`config.mk`:
```
export PLATFORM = ihp-sg13g2
export DESIGN_NAME = id_ex_stage
export DESIGN_NICKNAME = d
export VERILOG_FILES = /design/src/rtl/id_ex_stage.sv
export SDC_FILE = /design/constraint.sdc
export NUM_CORES = 1
export LEC_CHECK = 0
export BUFFER_PORTS_ARGS = -buffer_cell sg13g2_buf_2
export CORE_MARGIN = 30
export CORE_UTILIZATION = 50
export DETAILED_ROUTE_END_ITERATION = 7
export GPL_ROUTABILITY_DRIVEN = 0
export HOLD_SLACK_MARGIN = 0.02
export PLACE_DENSITY_LB_ADDON = 0.2
export SETUP_SLACK_MARGIN = 0.15
export SLEW_MARGIN = 10
export SYNTH_ARGS = -nofsm -noshare
export SYNTH_HDL_FRONTEND = slang
export SYNTH_SLANG_ARGS = --single-unit
```
`constraint.sdc`:
```
create_clock -name clk_i -period 1.2 [get_ports clk_i]
set_input_delay 0 -clock clk_i [delete_from_list [all_inputs] [get_ports clk_i]]
set_output_delay 0 -clock clk_i [all_outputs]
set_load 0.01 [all_outputs]
```
`src/rtl/id_ex_stage.sv`:
```
// ---------------------------------------------------------------------------
// id_ex_stage
// ID/EX pipeline register of the 5-stage MIPS core.
//
// Every rising edge of clk_i the stage does exactly one of three things:
//   - HOLD   : MEM cannot advance, so every register keeps its value.
//   - BUBBLE : the instruction in ID must not enter EX (wrong path after a
//              taken branch, load-use hazard, or ID empty). All outputs go to 0.
//   - LOAD   : the ID instruction moves into EX.
//
// Ports
//   clk_i, rst_i                 clock, async active-low reset
//   ctrl_i[7:0]                  {RegDst, ALUSrc, ALUOp[1:0], MemWrite,
//                                 MemRead, MemtoReg, RegWrite}; [31:8] unused
//   id_valid_i                   ID holds a real instruction
//   rs_data_i, rt_data_i, imm_i  32-bit datapath fields from ID
//   rs_addr_i, rt_addr_i,
//   rd_addr_i, funct_i           register specifiers / funct from ID
//   flush_i                      taken branch, ID is wrong-path
//   mem_busy_i                   MEM back-pressure, freeze the stage
//   *_o                          registered copies presented to EX
//   valid_o                      EX holds a real instruction
//   stall_o                      hold PC and IF/ID (combinational)
//
// Build option
//   ID_EX_PERF_EN  adds stall_cnt_o (load-use stalls taken) and
//                  bubble_cnt_o (bubbles inserted), 32-bit wrapping counters.
// ---------------------------------------------------------------------------
module id_ex_stage (
    input  logic        clk_i,
    input  logic        rst_i,
    input  logic [31:0] ctrl_i,
    input  logic        id_valid_i,
    input  logic [31:0] rs_data_i,
    input  logic [31:0] rt_data_i,
    input  logic [31:0] imm_i,
    input  logic [4:0]  rs_addr_i,
    input  logic [4:0]  rt_addr_i,
    input  logic [4:0]  rd_addr_i,
    input  logic [5:0]  funct_i,
    input  logic        flush_i,
    input  logic        mem_busy_i,
    output logic        reg_dst_o,
    output logic        alu_src_o,
    output logic [1:0]  alu_op_o,
    output logic        mem_write_o,
    output logic        mem_read_o,
    output logic        mem_to_reg_o,
    output logic        reg_write_o,
    output logic [31:0] rs_data_o,
    output logic [31:0] rt_data_o,
    output logic [31:0] imm_o,
    output logic [4:0]  rs_addr_o,
    output logic [4:0]  rt_addr_o,
    output logic [4:0]  rd_addr_o,
    output logic [5:0]  funct_o,
    output logic        valid_o,
    output logic        stall_o
`ifdef ID_EX_PERF_EN
    ,
    output logic [31:0] stall_cnt_o,
    output logic [31:0] bubble_cnt_o
`endif
);

    logic [7:0]  r_ctrl;
    logic [31:0] r_rs_data;
    logic [31:0] r_rt_data;
    logic [31:0] r_imm;
    logic [4:0]  r_rs_addr;
    logic [4:0]  r_rt_addr;
    logic [4:0]  r_rd_addr;
    logic [5:0]  r_funct;
    logic        r_valid;

    logic        w_hazard;
    logic        w_bubble;
    logic        w_unused_ctrl;

    // Upper control bits are decoded elsewhere and not carried into EX.
    assign w_unused_ctrl = &{1'b0, ctrl_i[31:8]};

    // Load in EX writing a register that ID reads. Both rs and rt are
    // compared regardless of instruction format; $0 never creates a hazard.
    assign w_hazard = r_valid & r_ctrl[2] & (r_rt_addr != 5'd0) & id_valid_i &
                      ((r_rt_addr == rs_addr_i) | (r_rt_addr == rt_addr_i));

    assign w_bubble = ~mem_busy_i & (flush_i | w_hazard | ~id_valid_i);

    // A flush discards the ID instruction anyway, so it must not be held.
    assign stall_o  = mem_busy_i | (w_hazard & ~flush_i);

    always_ff @(posedge clk_i or negedge rst_i) begin
        if (!rst_i) begin
            r_ctrl    <= '0;
            r_rs_data <= '0;
            r_rt_data <= '0;
            r_imm     <= '0;
            r_rs_addr <= '0;
            r_rt_addr <= '0;
            r_rd_addr <= '0;
            r_funct   <= '0;
            r_valid   <= 1'b0;
        end else if (mem_busy_i) begin
            // hold
        end else if (w_bubble) begin
            r_ctrl    <= '0;
            r_rs_data <= '0;
            r_rt_data <= '0;
            r_imm     <= '0;
            r_rs_addr <= '0;
            r_rt_addr <= '0;
            r_rd_addr <= '0;
            r_funct   <= '0;
            r_valid   <= 1'b0;
        end else begin
            r_ctrl    <= ctrl_i[7:0];
            r_rs_data <= rs_data_i;
            r_rt_data <= rt_data_i;
            r_imm     <= imm_i;
            r_rs_addr <= rs_addr_i;
            r_rt_addr <= rt_addr_i;
            r_rd_addr <= rd_addr_i;
            r_funct   <= funct_i;
            r_valid   <= 1'b1;
        end
    end

    assign reg_dst_o    = r_ctrl[7];
    assign alu_src_o    = r_ctrl[6];
    assign alu_op_o     = r_ctrl[5:4];
    assign mem_write_o  = r_ctrl[3];
    assign mem_read_o   = r_ctrl[2];
    assign mem_to_reg_o = r_ctrl[1];
    assign reg_write_o  = r_ctrl[0];
    assign rs_data_o    = r_rs_data;
    assign rt_data_o    = r_rt_data;
    assign imm_o        = r_imm;
    assign rs_addr_o    = r_rs_addr;
    assign rt_addr_o    = r_rt_addr;
    assign rd_addr_o    = r_rd_addr;
    assign funct_o      = r_funct;
    assign valid_o      = r_valid;

`ifdef ID_EX_PERF_EN
    logic [31:0] r_stall_cnt;
    logic [31:0] r_bubble_cnt;

    always_ff @(posedge clk_i or negedge rst_i) begin
        if (!rst_i) begin
            r_stall_cnt  <= '0;
            r_bubble_cnt <= '0;
        end else begin
            if (w_hazard & ~flush_i & ~mem_busy_i) begin
                r_stall_cnt <= r_stall_cnt + 32'd1;
            end
            if (w_bubble) begin
                r_bubble_cnt <= r_bubble_cnt + 32'd1;
            end
        end
    end

    assign stall_cnt_o  = r_stall_cnt;
    assign bubble_cnt_o = r_bubble_cnt;
`endif

endmodule
```
==> results of run 1 <==
power groups by stage:
stage	Sequential (uW)	Clock (uW)	Combinational, uW
6_report	6390	5570	2660
2_1_floorplan	6460	0	1130
4_1_cts	6380	5580	2570
3_3_place_gp	6410	0	2180
3_5_place_dp	6410	0	2210
5_1_grt	6410	5820	2860
timing repair:
action	in CTS	in global routing
gates resized for setup	45	23
endpoints found under the setup margin	127	127
endpoints found under the hold margin	133	0
setup buffers	20	14
pin swaps	54	13
hold buffers	127	0
critical path, delay by kind of cell (launching register included):
family	cells	cell delay, ns
xor gates and xnor gates	1	0.12
and+or+nand+nor	1	0.15
AOI/OAI and AO/OA	2	0.14
buffers and inverters	4	0.40
DFF	1	0.19
metal layers:
metal   up-vias  global-route usage [%]  routed length [um]
Metal1     4833                       -                   -
Metal2     4581                    27.6               24300
Metal3      404                    17.6               21500
Metal4        0                   0.292                2340
Metal5        -                       0                   0
synth_stat cells (2+ instances only):
cell             count  area (sq um)
sg13g2_and3_1      126          1600
sg13g2_xor2_1       10           145
sg13g2_buf_4        19           276
sg13g2_buf_16        5           227
sg13g2_o21ai_1       2          18.1
sg13g2_a21o_1       14           178
sg13g2_a221oi_1    119          1730
sg13g2_nand3_1     119          1080
sg13g2_buf_1        20           145
sg13g2_buf_8        33           778
sg13g2_dfrbpq_1    126          6170
sg13g2_nor3_2        2          32.7
sg13g2_buf_2        59           535
sg13g2_a22oi_1     120          1300
sg13g2_and2_1        8          72.6
sg13g2_nand2b_1    119          1080
sg13g2_nor2_2        2          21.8
stage by stage:
step,std cells,setup slack (ns),instance area [sq um]
6_report,1512,-0.162,23100
3_5_place_dp,1300,-0.0741,18600
4_1_cts,1498,-0.140,22800
2_1_floorplan,907,0.172,15400
3_3_place_gp,1299,0.000148,18600
5_1_grt,1512,-0.247,23100
worst min path at each step:
stage                                      to  cells past startpoint  slack, ns
detailed placement  rs_data_o[10]$_DFFE_PN0N_                      4       0.24
global placement        imm_o[26]$_DFFE_PN0N_                      4       0.24
floorplan              funct_o[0]$_DFFE_PN0N_                      0        0.1
global route        rt_data_o[23]$_DFFE_PN0N_                      4       0.05
finish              rt_data_o[24]$_DFFE_PN0N_                      4       0.06
CTS                     r_ctrl[4]$_DFFE_PN0N_                      6       0.05
logic make-up (layout without fill, tap and decap cells):
logic type,Yosys count,in the layout,synth area share [%]
AND/OR/NAND/NOR,379,379,25.4
AO/OA/AOI/OAI,255,255,20.9
buffers and inverters,137,742,12.8
flip-flops,126,126,40.0
XOR/XNOR,10,10,0.941
registers in the layout (all words and copies together), names as in the netlist:
signal,flops
rt_data_o,32
imm_o,32
r_ctrl,8
rd_addr_o,5
rs_data_o,32
rs_addr_o,5
valid_o,1
rt_addr_o,5
funct_o,6
final cells by class:
class,instances,area [sq um]
timing repair buffer,690,8120
clock buffer,49,1500
fill,1247,7340
multi-input combinational,644,7290
sequential,126,6180
inverter,1,7.26
clock inverter,2,10.9
==> summary.md, run 1 <==
| Metric | Value |
|---|---|
| Net count after synthesis | `roughly 1,100` |
| Finish-stage setup viols | `118` |
| Starting DRC count in detailed routing | `~900` |
| Slew at the pin closest to its max-slew limit | `0.244 ns` |
| H-tree depth | `5` |
| Average via count per standard cell | `~6.5` |
| Unique cell type count in the Yosys netlist | `21` |
| Beginning of the worst register-to-register path | `rt_addr_o[0]$_DFFE_PN0N_` |
| VDD IR-drop max | `0.0103 V` |
| Crit path max fanout | `4` |
| Antenna violations before repair | `0` |
| Netlist area before placement | `15,400 sq um` |
| Clock Latency Late Sink | `~0.37 ns` |
| Vias in the first global route | `between 9,000 and 10,000` |
| Post-layout worst setup margin | `-0.162 ns` |
| Proportion of power drawn by combinational gates | `roughly 18%` |
| CP max stage cell | `sg13g2_dfrbpq_2` |
| Data arrival time of the worst path | `about 1.4 ns` |
| Kind of start point of the critical path | `register` |
| Global Route Usage Sum | `~11%` |
| Slew HR | `about nine tenths` |
| Wire length per cell | `31.8 um` |
| Cell count of the worst reg-to-reg path | `11` |
| Worst Skew | `0.00875 ns` |
| Well tap count | `0` |
| Power density of the placed cells | `between 600 and 700 nW/um^2` |
| Worst path required time | `about 1.2 ns` |
| Cell at the root of the clock tree | `sg13g2_buf_8` |
| Number of synthesized register bits | `roughly 130` |
| Worst hold-check slack | `0.0593 ns` |
| Leading cell type in the layout, fill and taps excluded | `sg13g2_buf_2` |
| Sort of element at the end of the critical path | `output pin` |
| Cells after synthesis | `907` |
| Detailed placer's ending HPWL | `34,800 um` |
| Worst stage delay on the critical path | `around 0.19 ns` |
| I/O pin count | `between 200 and 300` |
| Full die area | `about 56,000 sq um` |
| Maximum number of pins on one net before global-route repair | `17` |
| Clock-pin slew of the registers on the worst-case setup and hold paths | `~0.020 ns` |
| Total congestion overflow | `0` |
| Final setup TNS | `-8.33 ns` |
| CTS tree | `built` |
| Final Routed Wirelength | `roughly 48,000 um` |
| Max Cap Viol | `0` |
| Commonest register cell after synthesis | `sg13g2_dfrbpq_1` |
| Share of the clock period used by the worst path after layout | `113%` |
| Share of synthesized area occupied by flip-flops and latches | `about two fifths` |
| Maximum clock path buffer count | `3` |
| Port Buffers | `around 260` |
| Fin. Hold Viols | `0` |
| Die Width | `236 um` |
| Number of core rows | `46` |
| Fraction of final layout cells sized beyond drive strength 1 | `between 20% and 30%` |
| Cell-internal power | `approximately 11,000 uW` |
| Inserted Diodes | `0` |
| Beginning of the worst hold path | `mem_busy_i` |
| Initial standard-cell utilization of the core | `about 50%` |
| Finished Core Util | `75.9%` |
| Violations in the final reports | `fanout limit, setup timing` |
| Core outline area | `~30,000 sq um` |
| Min Tclk post-route | `~1.4 ns` |
| Worst setup path startpoint | `rt_addr_o[4]$_DFFE_PN0N_` |
| Yosys warning count | `1` |
| Unrepaired setup endpoints after global routing | `yes` |
| Number of max-fanout violations in the final report | `1` |
| CP Capture Point | `stall_o` |
| Avg Synthesized Cell Area | `roughly 17 sq um` |
| Wire length of the first global-routing pass | `70,400 um` |
| # clock sinks | `approximately 130` |
| Sw power | `3120 uW` |
| Die Y | `236 um` |
| Number of nets still failing antenna checks after routing | `0` |
| Clk network pwr share | `a little under two fifths` |
| Reg-to-reg setup timing slack | `-0.12 ns` |
| Net total in the final layout | `around 1,700` |
| Worst Hold Class | `in -> reg` |
| Critical register-to-register path endpoint | `imm_o[12]$_DFFE_PN0N_` |
| Count of final max-slew check failures | `0` |
| Post-route total power | `14,600 uW` |
| Share of power burned in registers | `~44%` |
| Count of unresolved DRC violations after routing | `0` |
| Switching part of the total | `a little over a fifth` |
| Pre-antenna DRT Iters | `5` |
| Detailed-route via count | `around 9,800` |
| Area added between synthesis and finish | `49.8%` |
| Most used cells in the layout excluding fill and tap cells | `sg13g2_buf_2 (294), sg13g2_buf_1 (190), sg13g2_dlygate4sd3_1 (127)` |
| Clock buffer count from CTS | `a little under 50` |
| Cell chain of the critical path | `buf_1 > xor2_1 > nor3_2 > buf_8 > a22oi_1 > buf_2 > o21ai_1 > buf_2` |
| Status | `finished with violations` |
| Cell repeated most along the worst path | `sg13g2_buf_2` |
| WS Path Type | `reg -> out` |
| Fmax | `roughly 730 MHz` |
| Leakage power summed over all cells | `approximately 0.70 uW` |
No activity file was read; power rests on OpenSTA's default activity.
==> inputs of run 2 (changes only) <==
--- a/config.mk
+++ b/config.mk
@@ -6,12 +6,14 @@
 export NUM_CORES = 1
 export LEC_CHECK = 0
 export BUFFER_PORTS_ARGS = -buffer_cell sg13g2_buf_2
+export CAP_MARGIN = 20
 export CORE_MARGIN = 30
 export CORE_UTILIZATION = 50
 export DETAILED_ROUTE_END_ITERATION = 7
 export GPL_ROUTABILITY_DRIVEN = 0
 export HOLD_SLACK_MARGIN = 0.02
 export PLACE_DENSITY_LB_ADDON = 0.2
+export RECOVER_POWER = 100
 export SETUP_SLACK_MARGIN = 0.15
 export SLEW_MARGIN = 10
 export SYNTH_ARGS = -nofsm -noshare
==> summary.md, run 2 (synthesis gave the netlist of run 1 again) <==
| Metric | Value |
|---|---|
| Status | `finished with violations` |
| Violations in the final reports | `fanout limit, setup timing` |
| Worst Skew | `0.00809 ns` |
| Leakage power summed over all cells | `approximately 0.70 uW` |
| Full die area | `~56,000 sq um` |
| CTS tree | `built` |
| Core outline area | `between 30,000 and 40,000 sq um` |
| Starting DRC count in detailed routing | `about 910` |
| Worst stage delay on the critical path | `approximately 0.19 ns` |
| Number of core rows | `between 40 and 50` |
| Finish-stage setup viols | `between 100 and 150` |
| Initial standard-cell utilization of the core | `a little over 50%` |
| Max Cap Viol | `0` |
| Average via count per standard cell | `6.48` |
| Wire length per cell | `about 32 um` |
| Share of the clock period used by the worst path after layout | `113%` |
| Unrepaired setup endpoints after global routing | `yes` |
| Worst Hold Class | `in -> reg` |
| WS Path Type | `reg -> out` |
| Beginning of the worst hold path | `mem_busy_i` |
| Worst hold-check slack | `approximately 0.059 ns` |
| Hold path cells | `4` |
| Clock buffer count from CTS | `49` |
| DR WL Metal4 | `about 2600 um` |
| Multi-input gate area | `7290 sq um` |
| Worst path required time | `between 1 and 1.5 ns` |
| CP max stage cell | `sg13g2_dfrbpq_2` |
| H-tree depth | `5` |
| Crit path max fanout | `4` |
| Fraction of final layout cells sized beyond drive strength 1 | `about a fifth` |
| Pre-antenna DRT Iters | `4` |
| Total stage count of the critical path | `8` |
| VDD IR-drop max | `around 0.010 V` |
| Antenna violations before repair | `0` |
| Slew at the pin closest to its max-slew limit | `about 0.29 ns` |
| Fin. Hold Viols | `0` |
| Power density of the placed cells | `between 600 and 700 nW/um^2` |
| Clock-pin slew of the registers on the worst-case setup and hold paths | `0.02 ns` |
| Most used cells in the layout excluding fill and tap cells | `sg13g2_buf_1 (323), sg13g2_buf_2 (164), sg13g2_dlygate4sd3_1 (127)` |
| Die Width | `236 um` |
| Cell count of the worst reg-to-reg path | `11` |
| Cell repeated most along the worst path | `sg13g2_buf_2` |
| Total congestion overflow | `0` |
| Slew HR | `about nine tenths` |
| Vias in the first global route | `around 9,600` |
| Fmax | `735 MHz` |
| Leading cell type in the layout, fill and taps excluded | `sg13g2_buf_1` |
| Detailed placer's ending HPWL | `between 30,000 and 40,000 um` |
| Sum of buffers and inverters on the critical path | `4` |
| Final Routed Wirelength | `~48,000 um` |
| Count of unresolved DRC violations after routing | `0` |
| Wire length of the first global-routing pass | `around 70,000 um` |
| Area added between synthesis and finish | `48.0%` |
| Net total in the final layout | `approximately 1,700` |
| Clock Latency Late Sink | `between 0.3 and 0.4 ns` |
| Worst setup path startpoint | `rt_addr_o[4]$_DFFE_PN0N_` |
| Cell at the root of the clock tree | `sg13g2_buf_8` |
| Metal2 layer wirelength in the final routing | `about 24,000 um` |
| # clock sinks | `126` |
| Cell chain of the critical path | `buf_1 > xor2_1 > nor3_2 > buf_8 > a22oi_1 > buf_2 > o21ai_1 > buf_2` |
| Count of final max-slew check failures | `0` |
| Well tap count | `0` |
| I/O pin count | `about 280` |
| Finished Core Util | `roughly 75%` |
| Inserted Diodes | `0` |
| Die Y | `236 um` |
| Min Tclk post-route | `roughly 1.4 ns` |
| Kind of cell with the highest combined delay on the critical path | `buffers and inverters` |
| Maximum clock path buffer count | `3` |
| Kind of start point of the critical path | `register` |
| Global Route Usage Sum | `around 11%` |
| Wire length on Metal3 | `21,500 um` |
| Data arrival time of the worst path | `1.36 ns` |
| Number of nets still failing antenna checks after routing | `0` |
| Port Buffers | `256` |
| Detailed-route via count | `between 9,000 and 10,000` |
| Number of max-fanout violations in the final report | `1` |
| Maximum number of pins on one net before global-route repair | `17` |
| Beginning of the worst register-to-register path | `rt_addr_o[0]$_DFFE_PN0N_` |
| Sort of element at the end of the critical path | `output pin` |
| Post-layout worst setup margin | `-0.160 ns` |
| Number of filler instances in the final layout | `~1,300` |
| Area of all sequential standard cells | `6180 sq um` |
## run 2: cell types whose count changed in the layout (fill, tap and decap cells not counted)
cell	before	now
sg13g2_buf_1	190	323
sg13g2_buf_2	294	164
sg13g2_buf_4	18	17
sg13g2_buf_8	80	78
## run 2: routing by layer
metal | share of wire (%) | global-route usage, % | vias to the layer above
Metal1 | - | - | 4836
Metal2 | 50 | 27.6 | 4563
Metal3 | 45 | 17.6 | 404
Metal4 | 5.4 | 0.292 | 0
Metal5 | 0 | 0 | -
## run 2: worst register-to-register path, stage delays in order (launching register included)
cell and delay (ns):
sg13g2_dfrbpq_2 0.20, sg13g2_or4_1 0.20, sg13g2_o21ai_1 0.13, sg13g2_buf_1 0.10, sg13g2_buf_1 0.06, sg13g2_buf_2 0.07
sg13g2_buf_8 0.07, sg13g2_buf_16 0.08, sg13g2_buf_16 0.08, sg13g2_buf_16 0.07, sg13g2_a22oi_1 0.07, sg13g2_nand2b_1 0.07
## run 2: path summary, 6_finish.rpt
check                                                  to  slack (ns)
worst max register to register      imm_o[12]$_DFFE_PN0N_       -0.12
max in group asynchronous       rt_data_o[21]$_DFFE_PN0N_        0.22
worst min register to register  rs_data_o[30]$_DFFE_PN0N_        0.34
worst max-delay path                              stall_o       -0.16
min in group asynchronous       rs_data_o[13]$_DFFE_PN0N_        0.33
worst min-delay path            rt_data_o[24]$_DFFE_PN0N_        0.06
## run 2: area by class of cell
type                            instances  area share, %
Timing Repair Buffer                  690           34.4
Clock inverter                          2         0.0476
Sequential cell                       126           27.1
Multi-Input combinational cell        644           31.9
Clock buffer                           49           6.58
Inverter                                1         0.0318
## run 2: what timing repair did
| item | 4_1_cts | 5_1_grt |
|---|---|---|
| setup buffers | 20 | 14 |
| gates resized for setup | 45 | 23 |
| hold endpoints to repair | 133 | 0 |
| pin swaps | 54 | 13 |
| hold buffers | 127 | 0 |
| setup endpoints to repair | 127 | 127 |
## run 2: metrics by stage
stage          total power [uW]  instance area (sq um)  std cells  TNS, ns  setup WS [ns]
6_report                  14500                  22800       1512    -8.33         -0.160
5_1_grt                   15000                  22800       1512   -19.12         -0.247
4_1_cts                   14500                  22800       1498    -5.51         -0.140
3_5_place_dp               8620                  18600       1300    -2.01        -0.0741
3_3_place_gp               8590                  18600       1299        0       0.000148
2_1_floorplan              7590                  15400        907        0          0.172
## run 2: power by group
part,total (uW),internal (uW),switching (uW)
combinational,2570,1250,1320
clock,5570,3950,1630
sequential,6380,6210,168
==> inputs of run 3 (changes only) <==
--- a/config.mk
+++ b/config.mk
@@ -7,7 +7,7 @@
 export LEC_CHECK = 0
 export BUFFER_PORTS_ARGS = -buffer_cell sg13g2_buf_2
 export CAP_MARGIN = 20
-export CORE_MARGIN = 30
+export CORE_MARGIN = 35
 export CORE_UTILIZATION = 50
 export DETAILED_ROUTE_END_ITERATION = 7
 export GPL_ROUTABILITY_DRIVEN = 0
==> summary.md, run 3 (synthesis gave the netlist of run 1 again) <==
| Metric | Value |
|---|---|
| Crit path max fanout | `6` |
| Global Route Usage Sum | `between 10% and 20%` |
| Sort of element at the end of the critical path | `register` |
| Post-layout worst setup margin | `-0.232 ns` |
| Average via count per standard cell | `roughly 6.6` |
| Clock-pin slew of the registers on the worst-case setup and hold paths | `roughly 0.030 ns` |
| Share of the clock period used by the worst path after layout | `119%` |
| # clock sinks | `126` |
| Finish-stage setup viols | `123` |
| CTS tree | `built` |
| Max Cap Viol | `0` |
| Detailed-route via count | `roughly 10,000` |
| CP max stage cell | `sg13g2_or4_1` |
| Cell repeated most along the worst path | `sg13g2_buf_16` |
| Die Y | `roughly 250 um` |
| Data arrival time of the worst path | `approximately 1.7 ns` |
| Slew at the pin closest to its max-slew limit | `roughly 0.29 ns` |
| Wire length of the first global-routing pass | `between 70,000 and 80,000 um` |
| Violations in the final reports | `fanout limit, setup timing` |
| Unrepaired setup endpoints after global routing | `yes` |
| Net total in the final layout | `approximately 1,700` |
| Total congestion overflow | `0` |
| Fmax | `699 MHz` |
| Number of core rows | `45` |
| Status | `finished with violations` |
| Number of nets still failing antenna checks after routing | `0` |
| Share of power burned in registers | `43.6%` |
| Well tap count | `0` |
| Maximum number of pins on one net before global-route repair | `17` |
| Metal3 usage | `17.0%` |
| Cell count of the worst reg-to-reg path | `11` |
| Sw power | `roughly 3200 uW` |
| Post-route total power | `around 15,000 uW` |
| Dpl ws | `-0.126 ns` |
| Power density of the placed cells | `626 nW/um^2` |
| Cell at the root of the clock tree | `sg13g2_buf_8` |
| Final Routed Wirelength | `just over 50,000 um` |
| Worst path required time | `~1.4 ns` |
| Metal2 layer wirelength in the final routing | `approximately 26,000 um` |
| Wire length per cell | `between 30 and 40 um` |
| Slew HR | `88.5%` |
| Wire length on Metal3 | `~22,000 um` |
| Clock Latency Late Sink | `0.37 ns` |
| Final setup TNS | `-16.96 ns` |
| Detailed placer's ending HPWL | `36,700 um` |
| Worst Skew | `around 0.0054 ns` |
| Starting DRC count in detailed routing | `801` |
| Reg-to-reg setup timing slack | `-0.23 ns` |
| Inserted Diodes | `0` |
| Kind of start point of the critical path | `register` |
| Worst stage delay on the critical path | `about 0.22 ns` |
| Core outline area | `around 30,000 sq um` |
| Maximum clock path buffer count | `3` |
| Worst Hold Class | `in -> reg` |
| Busiest metal layer after global routing | `Metal2` |
| Pre-antenna DRT Iters | `5` |
| Leading cell type in the layout, fill and taps excluded | `sg13g2_buf_1` |
| Count of unresolved DRC violations after routing | `0` |
| VDD IR-drop max | `0.0185 V` |
| Sum of buffers and inverters on the critical path | `7` |
| Cell-internal power | `11,400 uW` |
| Clk network pwr share | `a little under two fifths` |
| WS Path Type | `reg -> reg` |
| Kind of cell with the highest combined delay on the critical path | `buffers and inverters` |
| Most used cells in the layout excluding fill and tap cells | `sg13g2_buf_1 (306), sg13g2_buf_2 (176), sg13g2_dlygate4sd3_1 (127)` |
| Worst hold-check slack | `~0.06 ns` |
| Worst setup path startpoint | `rt_addr_o[4]$_DFFE_PN0N_` |
| Initial standard-cell utilization of the core | `approximately half` |
| Die Width | `246 um` |
| Clock buffer count from CTS | `a little under 50` |
| DR WL Metal4 | `approximately 2800 um` |
| Fin. Hold Viols | `0` |
| Port Buffers | `about 260` |
| Antenna violations before repair | `0` |
| Beginning of the worst hold path | `mem_busy_i` |
| Min Tclk post-route | `around 1.4 ns` |
| Beginning of the worst register-to-register path | `rt_addr_o[4]$_DFFE_PN0N_` |
| Critical register-to-register path endpoint | `imm_o[6]$_DFFE_PN0N_` |
| Hold path cells | `4` |
| Metal2 routing resource usage after global routing | `a little over a quarter` |
| Fraction of final layout cells sized beyond drive strength 1 | `a little over a fifth` |
| Switching part of the total | `a little over a fifth` |
| Global routing usage on Metal4 | `less than 1%` |
| Worst Hold End | `rt_data_o[16]$_DFFE_PN0N_` |
| H-tree depth | `5` |
| Leakage power summed over all cells | `0.643 uW` |
| Cell chain of the critical path | `or4_1 > o21ai_1 > buf_1 > buf_2 > buf_8 > buf_16 > buf_16 > buf_2 > buf_16 > a22oi_1 > nand2b_1` |
| Vias in the first global route | `slightly above 10,000` |
| Proportion of power drawn by combinational gates | `between 15 and 20%` |
| Count of final max-slew check failures | `0` |
| Area added between synthesis and finish | `51.2%` |
| I/O pin count | `roughly 280` |
| Final design instance area without fill | `between 20,000 and 25,000 sq um` |
| Number of max-fanout violations in the final report | `1` |
| Full die area | `~60,000 sq um` |
| Total cell area at the placement stage | `between 15,000 and 20,000 sq um` |
==> run 3: changes by cell type in the layout (fill, tap and decap cells not counted) <==
cell           change
sg13g2_buf_1      -17
sg13g2_buf_16     +18
sg13g2_buf_2      +12
sg13g2_buf_4       +1
sg13g2_buf_8      -14
==> run 3: how the worst max path moves through the flow <==
stage | depth (start not counted) | endpoint
after CTS | 7 | stall_o
final | 11 | imm_o[6]$_DFFE_PN0N_
after floorplan | 7 | rs_data_o[10]$_DFFE_PN0N_
after detailed placement | 7 | imm_o[5]$_DFFE_PN0N_
after global placement | 6 | rd_addr_o[2]$_DFFE_PN0N_
after global routing | 11 | imm_o[7]$_DFFE_PN0N_
==> run 3: stage by stage <==
step                      utilization, %  instances
after CTS                           76.7       1499
after global placement              61.3       1298
after global routing                78.3       1512
after floorplan                        -        907
after detailed placement            61.4       1300
final                               78.3       1512
==> run 3: power by group through the flow <==
stage | logic (uW) | registers (uW) | clock network (uW)
after global routing | 2840 | 6410 | 5830
after global placement | 2090 | 6410 | 0
after CTS | 2550 | 6380 | 5570
final | 2640 | 6380 | 5600
after floorplan | 1130 | 6460 | 0
after detailed placement | 2130 | 6410 | 0
==> run 3: what timing repair did <==
item,in CTS,in global routing
setup buffers,21,13
pin swaps,37,93
endpoints found under the setup margin,127,127
gates resized for setup,105,44
hold buffers,127,0
endpoints found under the hold margin,126,0
==> run 3: final cells by class <==
| type | instances | area (sq um) |
|---|---|---|
| fill | 1209 | 6470 |
| timing repair buffer | 690 | 8340 |
| inverter | 1 | 7.26 |
| clock buffer | 49 | 1500 |
| sequential | 126 | 6180 |
| clock inverter | 2 | 10.9 |
| multi-input combinational | 644 | 7290 |
==> run 3: metal layers <==
metal / up-vias / part of all wire [%]
Metal2: 4708 / 50
Metal5: - / 0.0039
Metal4: 4 / 5.6
Metal3: 491 / 44
Metal1: 4838 / -
==> run 3: tightest hold or removal path, stage by stage <==
cell and delay [ns]:
sg13g2_buf_2 0.10, sg13g2_buf_2 0.14, sg13g2_a22oi_1 0.09, sg13g2_nand2b_1 0.05
